## config.mk

```make
export PLATFORM = asap7
export DESIGN_NAME = uart_sample_rx
export DESIGN_NICKNAME = d
export VERILOG_FILES = /design/src/rtl/uart_sample_rx.sv
export SDC_FILE = /design/constraint.sdc
export NUM_CORES = 1
export LEC_CHECK = 0
export CORE_ASPECT_RATIO = 0.9
export CORE_MARGIN = 1
export CORE_UTILIZATION = 61
export CORNER = TC
export CTS_CLUSTER_DIAMETER = 30
export DETAILED_ROUTE_END_ITERATION = 6
export DONT_BUFFER_PORTS = 1
export GPL_ROUTABILITY_DRIVEN = 1
export MAX_ROUTING_LAYER = M5
export PLACE_DENSITY_LB_ADDON = 0.3
export SKIP_LAST_GASP = 1
export SLEW_MARGIN = 20
export SYNTH_ARGS = -nofsm -noshare
export SYNTH_HDL_FRONTEND = slang
export SYNTH_SLANG_ARGS = --single-unit
```

## constraint.sdc

```tcl
# times in ps, capacitances in fF
create_clock -name clk -period 710 [get_ports clk]
set_input_delay 71 -clock clk [delete_from_list [all_inputs] [get_ports clk]]
set_output_delay 71 -clock clk [all_outputs]
set_load 10 [all_outputs]
```

## src/rtl/uart_sample_rx.sv

```systemverilog
// 8N1 UART receiver that pairs consecutive bytes little-endian into 16-bit mono samples.
// A lone low byte is dropped after a configurable idle gap so the byte pairing resynchronises.
module uart_sample_rx #(
  parameter int CLKS_PER_BIT = 234,
  parameter int GAP_TIMEOUT  = 2808
) (
  input  logic        clk,
  input  logic        rst,
  input  logic        rx,
  output logic [15:0] data_out,
  output logic        sample_valid,
  output logic        frame_err,
  output logic        busy
);

  localparam logic [1:0] IDLE  = 2'd0;
  localparam logic [1:0] START = 2'd1;
  localparam logic [1:0] DATA  = 2'd2;
  localparam logic [1:0] STOP  = 2'd3;

  localparam int         GW       = $clog2(GAP_TIMEOUT + 1);
  localparam logic [15:0] HALF_CNT = 16'(CLKS_PER_BIT / 2 - 1);
  localparam logic [15:0] BIT_CNT  = 16'(CLKS_PER_BIT - 1);
  localparam logic [GW-1:0] GAP_END = GW'(GAP_TIMEOUT);

  logic          rx_meta;
  logic          rxs;
  logic [1:0]    state;
  logic [15:0]   cnt;
  logic [2:0]    bit_idx;
  logic [7:0]    shreg;
  logic [7:0]    low_byte;
  logic          pending;
  logic [GW-1:0] gap_cnt;

  assign busy = (state != IDLE);

  always_ff @(posedge clk) begin
    if (rst) begin
      rx_meta      <= 1'b1;
      rxs          <= 1'b1;
      state        <= IDLE;
      cnt          <= '0;
      bit_idx      <= '0;
      shreg        <= '0;
      low_byte     <= '0;
      pending      <= 1'b0;
      gap_cnt      <= '0;
      data_out     <= '0;
      sample_valid <= 1'b0;
      frame_err    <= 1'b0;
    end else begin
      rx_meta      <= rx;
      rxs          <= rx_meta;
      sample_valid <= 1'b0;
      frame_err    <= 1'b0;

      // Orphaned low byte: give up on it after a long idle so pairing realigns
      if (state == IDLE && pending) begin
        if (gap_cnt == GAP_END) begin
          pending <= 1'b0;
          gap_cnt <= '0;
        end else begin
          gap_cnt <= gap_cnt + GW'(1);
        end
      end else begin
        gap_cnt <= '0;
      end

      case (state)
        IDLE: begin
          if (!rxs) begin
            state <= START;
            cnt   <= HALF_CNT;
          end
        end
        START: begin
          if (cnt == 16'd0) begin
            if (!rxs) begin
              state   <= DATA;
              cnt     <= BIT_CNT;
              bit_idx <= 3'd0;
            end else begin
              state <= IDLE;
            end
          end else begin
            cnt <= cnt - 16'd1;
          end
        end
        DATA: begin
          if (cnt == 16'd0) begin
            shreg   <= {rxs, shreg[7:1]};
            cnt     <= BIT_CNT;
            bit_idx <= bit_idx + 3'd1;
            if (bit_idx == 3'd7) state <= STOP;
          end else begin
            cnt <= cnt - 16'd1;
          end
        end
        default: begin
          // STOP: sample mid stop bit and drop to IDLE so a following start bit is not missed
          if (cnt == 16'd0) begin
            state <= IDLE;
            if (rxs) begin
              if (pending) begin
                data_out     <= {shreg, low_byte};
                sample_valid <= 1'b1;
                pending      <= 1'b0;
              end else begin
                low_byte <= shreg;
                pending  <= 1'b1;
              end
            end else begin
              frame_err <= 1'b1;
              pending   <= 1'b0;
            end
          end else begin
            cnt <= cnt - 16'd1;
          end
        end
      endcase
    end
  end

endmodule

```

### Yosys cells after proc, flatten, opt, wreduce, memory -nomap -nowiden

Index checks and enable logic that the tools add are counted.
Widths: inputs -> output; s select.

* output and inout port bits: 19
* input port bits: 3
* word-level logic and storage cells: 72
* register bits: 70

* add/sub/neg operators: 3
* reduce and logical (&&, ||, !) cells: 16
* mux-type cells: 25
* bitwise gates (word level): 5
* eq/ne operators: 11

Operator list (number)
* $mux 16: 5
* $pmux 16 s3: 1
* $logic_not 16->1: 1
* $sub 16x1->16 const B: 1
* $add 12x1->12 const B: 1
* $eq 12x12->1 const B: 1
* $mux 2: 6
* $reduce_and 4->1: 3
* $ne 2x2->1 const B: 5
* $mux 3: 3
* $mux 1: 8
* $pmux 2 s3: 1
* $pmux 3 s2: 1
* $reduce_bool 2->1: 3
* $reduce_or 3->1: 2
* $reduce_or 6->1: 1
* $not 1->1: 5
* $reduce_and 5->1: 1
* $reduce_or 5->1: 1
* $ne 4x2->1 const B: 1
* $add 3x1->3 const B: 1
* $eq 3x3->1 const B: 1
* $ne 3x3->1 const B: 1
* $reduce_and 3->1: 1
* 5 further kinds: 5

### Longest topological paths before layout

* word-level depth: 5
* mapped depth: 8
* gate-level depth less buffers: 5

### Worst setup path before layout

Ideal clock, no wire load.

* path type: flip-flop to flip-flop
* start: register state[1]
* end: register gap_cnt[6]
* data required time: 689.7 ps
* slack: 415.5 ps
* cell stages (with the launch flop): 8
* data arrival time: 274.1 ps
* cells stage by stage: DFFHQNx1 BUFx2 AND2x2 INVx1 OR3x1 NOR2x1 BUFx2 AND3x1

* longest elaborated chain between the ends: 4

Ends and longest elaborated chain
* from (decl): line 28 `logic [1:0] state;`
* from (signal assigned): line 42 `state <= IDLE;`
* from (signal assigned): line 73 `state <= START;`
* from (signal assigned): line 80 `state <= DATA;`
* $logic_not 2->1: line 59 `if (state == IDLE && pending) begin`
* $logic_and 1x1->1: line 59
* $not 1->1 (no source line)
* $reduce_or 3->1 (no source line)
* to (signal assigned): line 64 `gap_cnt <= gap_cnt + GW'(1);`
* to (decl): line 34 `logic [GW-1:0] gap_cnt;`

Every way passes these cells.
A chain may end at the register's enable or synchronous reset.

### Worst setup path in the final report

* start: register cnt[0]
* end: register cnt[1]

* longest elaborated chain between the ends: 3
* elaborated cells on any way between the ends: 9
* classes of those cells: 1 x add/sub; 2 x eq/ne; 4 x mux; 2 x reduce/logical

Ends and longest elaborated chain
* from (decl): line 29 `logic [15:0] cnt;`
* from (signal assigned): line 87 `cnt <= cnt - 16'd1;`
* from (signal assigned): line 97 `cnt <= cnt - 16'd1;`
* from (signal assigned): line 118 `cnt <= cnt - 16'd1;`
* $sub 16x1->16 or $logic_not 16->1 (tied branches)
* $mux 16 (tied with other cells): line 102 `if (cnt == 16'd0) begin`
* $pmux 16 s3 or $reduce_and 3->1 (tied branches)

Parallel ways exist; a longest one is shown, timed or not. The select of a mux whose other input is x is not followed.

==> flow_summary_export.csv <==
group,metric,value,unit
clock_network,cts_setup_buffers,0,
critical_path,r2r_end,"cnt[1]",
cells_and_area,diodes,0,
logic_synthesis,ys_top_cells_by_area,"DFFHQNx1 (43%), OA211x2 (10%), NAND2x1 (8.7%), INVx1 (4.8%), OA21x2 (3.0%)",
logic_synthesis,synth_common_cells,"DFFHQNx1 (70), INVx1 (52), NAND2x1 (47)",
power_and_ir_drop,powerDensity,5070,nW/µm²
critical_path,max_stage_delay,87,ps
critical_path,startpoint,"cnt[0]",
logic_synthesis,synth_fp_nets,361,
detailed_routing,vias,2980,
logic_synthesis,yosys.area.top_type_share,0.432,
clock_network,clk_pin_slew,37,ps
global_routing,grt_pass1_wl,1230,µm
clock_network,cts_resized,0,
clock_network,cts_root_buffer,"BUFx2",
global_routing,groute.usage.overall,0.105,
critical_path,slowest_stage,"DFFHQNx1",
detailed_routing,ant_nets,0,
logic_synthesis,ys_ff_latch,70,
detailed_routing,drt_iter0_markers,103,
place,dp_hpwl,496,µm
logic_synthesis,ys_async_sr_fraction,0,
sta,setup_viol,0,
critical_path,critPathKind,"reg2reg",
sta,fin_crit_sh,0.510,
critical_path,cp_common_cell,"OA211x2",
detailed_routing,vias_per_cell,7.13,
logic_synthesis,seq_area_frac_synth,0.432,
floorplan,start_util,0.631,
floorplan,die_w,11.3,µm
sta,relSlewSlack,0.269,
critical_path,cp.required,778,ps
critical_path,cp.depth,5,
floorplan,core_area,74.8,µm²
clock_network,clock_path_buffers,2,
floorplan,io_pins,22,
floorplan,die_h,10.3,µm
clock_network,insertion_delay,65,ps
clock_network,cts_tree,"built",
place,io_buffer_count,0,
sta,tns,0,ps
global_routing,grt_pass1_vias,2774,
clock_network,clock-sinks,70,
cells_and_area,layout.cells.non_filler,418,
cells_and_area,layout.nets,357,
global_routing,grt_max_degree,43,
clock_network,cts_buffers,9,
logic_synthesis,synth.avg_cell_area,0.132,µm²
run_status,outcome,"complete, no violations",
logic_synthesis,synth_cells,358,
sta,tightestPinTransition,234,ps
critical_path,cp-end-kind,"flip-flop",
critical_path,crit_buf_inv,0,
critical_path,worstPathArrival,431,ps
critical_path,crit_chain,"AND3x1 > NAND2x2 > OR3x1 > OA211x2 > OA211x2",
critical_path,rr_startpoint,"cnt[0]",
sta,slew_violations,0,
global_routing,use_m2,0.202,
floorplan,dieArea,117,µm²
cells_and_area,fill_cells,387,
place,gp_congestion,0.615,
logic_synthesis,synth-warning-count,1,
floorplan,rows,30,
logic_synthesis,yosysMostFrequentCell,"DFFHQNx1",
sta,finalCriticalPeriod,362,ps
logic_synthesis,ys.flop_type,"DFFHQNx1",
logic_synthesis,synth_cell_types,31,
global_routing,global_route.overflow_total,0,
power_and_ir_drop,p_leak,46.6,nW
power_and_ir_drop,finalPower,0.000253,W
global_routing,use_m4,0.0330,
critical_path,critPathCapture,"cnt[1]",
power_and_ir_drop,ir_worst_vdd,1.48,mV
sta,max_freq,2760,MHz
cells_and_area,drive_gt1_frac,0.296,
global_routing,grt_busiest_layer,"M2",
cells_and_area,area_growth,5.62,%
logic_synthesis,synth_top_area_cell,"DFFHQNx1",
critical_path,reg2reg_depth,5,
place,dp_cells,402,
flow_run,cap_violations,0,
critical_path,start_kind,"flip-flop",
clock_network,ctsHtreeMaxLevel,3,
sta,finClkSkew,6.41,ps
hold_path,hold_class,"in2reg",
detailed_routing,drtPass1Iterations,4,
detailed_routing,wire_per_inst,1.72,µm
clock_network,ctsHoldBuffers,1,
detailed_routing,wl,720,µm
detailed_routing,drcViolationCount,0,
sta,grt_setup_unrepaired,"no",
global_routing,m3_usage,0.140,
critical_path,cpLargestDelayFamily,"simple AND/OR/NAND/NOR gates",
critical_path,path_max_fanout,18,
critical_path,reg2reg_slack,348,ps
sta,hold_viol,0,
logic_synthesis,syn_area,47.2,µm²
==> how the worst min path moves through the flow <==
| stage | depth (start not counted) | to | startpoint |
|---|---|---|---|
| 2_1_floorplan | 1 | rxs | rx_meta |
| 3_3_place_gp | 1 | rxs | rx_meta |
| 3_5_place_dp | 1 | rxs | rx_meta |
| 4_1_cts | 1 | rx_meta | rx |
| 5_1_grt | 1 | rx_meta | rx |
| 6_report | 1 | rx_meta | rx |
==> logic make-up after synthesis <==
group / after synthesis / synth area share
AND/OR/NAND/NOR: 126 / 0.255
XOR/XNOR: 5 / 0.0170
AO/OA/AOI/OAI: 87 / 0.214
buffers and inverters: 70 / 0.0815
flip-flops: 70 / 0.432
==> area by class of cell <==
class | count | area, µm² | area share
Inverter | 52 | 2.27 | 0.0456
Timing Repair Buffer | 3 | 0.365 | 0.00731
Clock inverter | 2 | 0.175 | 0.00351
Sequential cell | 70 | 20.4 | 0.409
Clock buffer | 13 | 1.94 | 0.0389
Tap cell | 60 | 1.75 | 0.0351
Multi-Input combinational cell | 218 | 23.0 | 0.460
==> per-layer routing <==
| metal | vias up | wire length, µm |
|---|---|---|
| M5 | 0 | 16 |
| M7 | - | 0 |
| M2 | 1590 | 306 |
| M1 | 1227 | - |
| M4 | 23 | 72 |
| M3 | 140 | 324 |
| M6 | 0 | 0 |
==> placed cells by master (no fill, tap or decap), drive strengths merged, types with 8 or more instances in the layout <==
| master | count |
|---|---|
| AND3 | 11 |
| DFFHQN | 70 |
| NOR2 | 9 |
| AO21 | 8 |
| OA21 | 14 |
| OR2 | 8 |
| NAND2 | 49 |
| AND4 | 12 |
| OA211 | 41 |
| INV | 54 |
| BUF | 16 |
| AND2 | 15 |
==> sequential cells by signal, summed over array words and instances (netlist names) <==
signal / flops
state: 2
frame_err: 1
sample_valid: 1
cnt: 16
data_out: 16
bit_idx: 3
shreg: 8
rx_meta: 1
pending: 1
gap_cnt: 12
rxs: 1
low_byte: 8
==> worst reg2reg max path, stage by stage, from the launching register on <==
cell and delay (ps):
DFFHQNx1 87, AND3x1 46, NAND2x2 19, OR3x1 83
OA211x2 84, OA211x2 47
==> report_power, final <==
group          switching, W   total, W  internal, W
logic             0.0000199  0.0000340    0.0000141
clock network     0.0000425  0.0000962    0.0000537
registers        0.00000335   0.000123     0.000120
total             0.0000657   0.000253     0.000187
==> stage by stage <==
| stage | instance area (µm²) | hold slack, ps | utilization | setup slack (ps) |
|---|---|---|---|---|
| 6_report | 49.9 | 7.94 | 0.667 | 348 |
| 5_1_grt | 49.9 | 1.00 | 0.667 | 338 |
| 4_1_cts | 49.9 | 6.35 | 0.667 | 348 |
| 3_5_place_dp | 47.7 | 46.3 | 0.638 | 349 |
| 3_3_place_gp | 47.4 | 45.8 | 0.634 | 341 |
| 2_1_floorplan | 47.2 | 45.7 | - | 416 |
(Power assumes the default switching activity.)
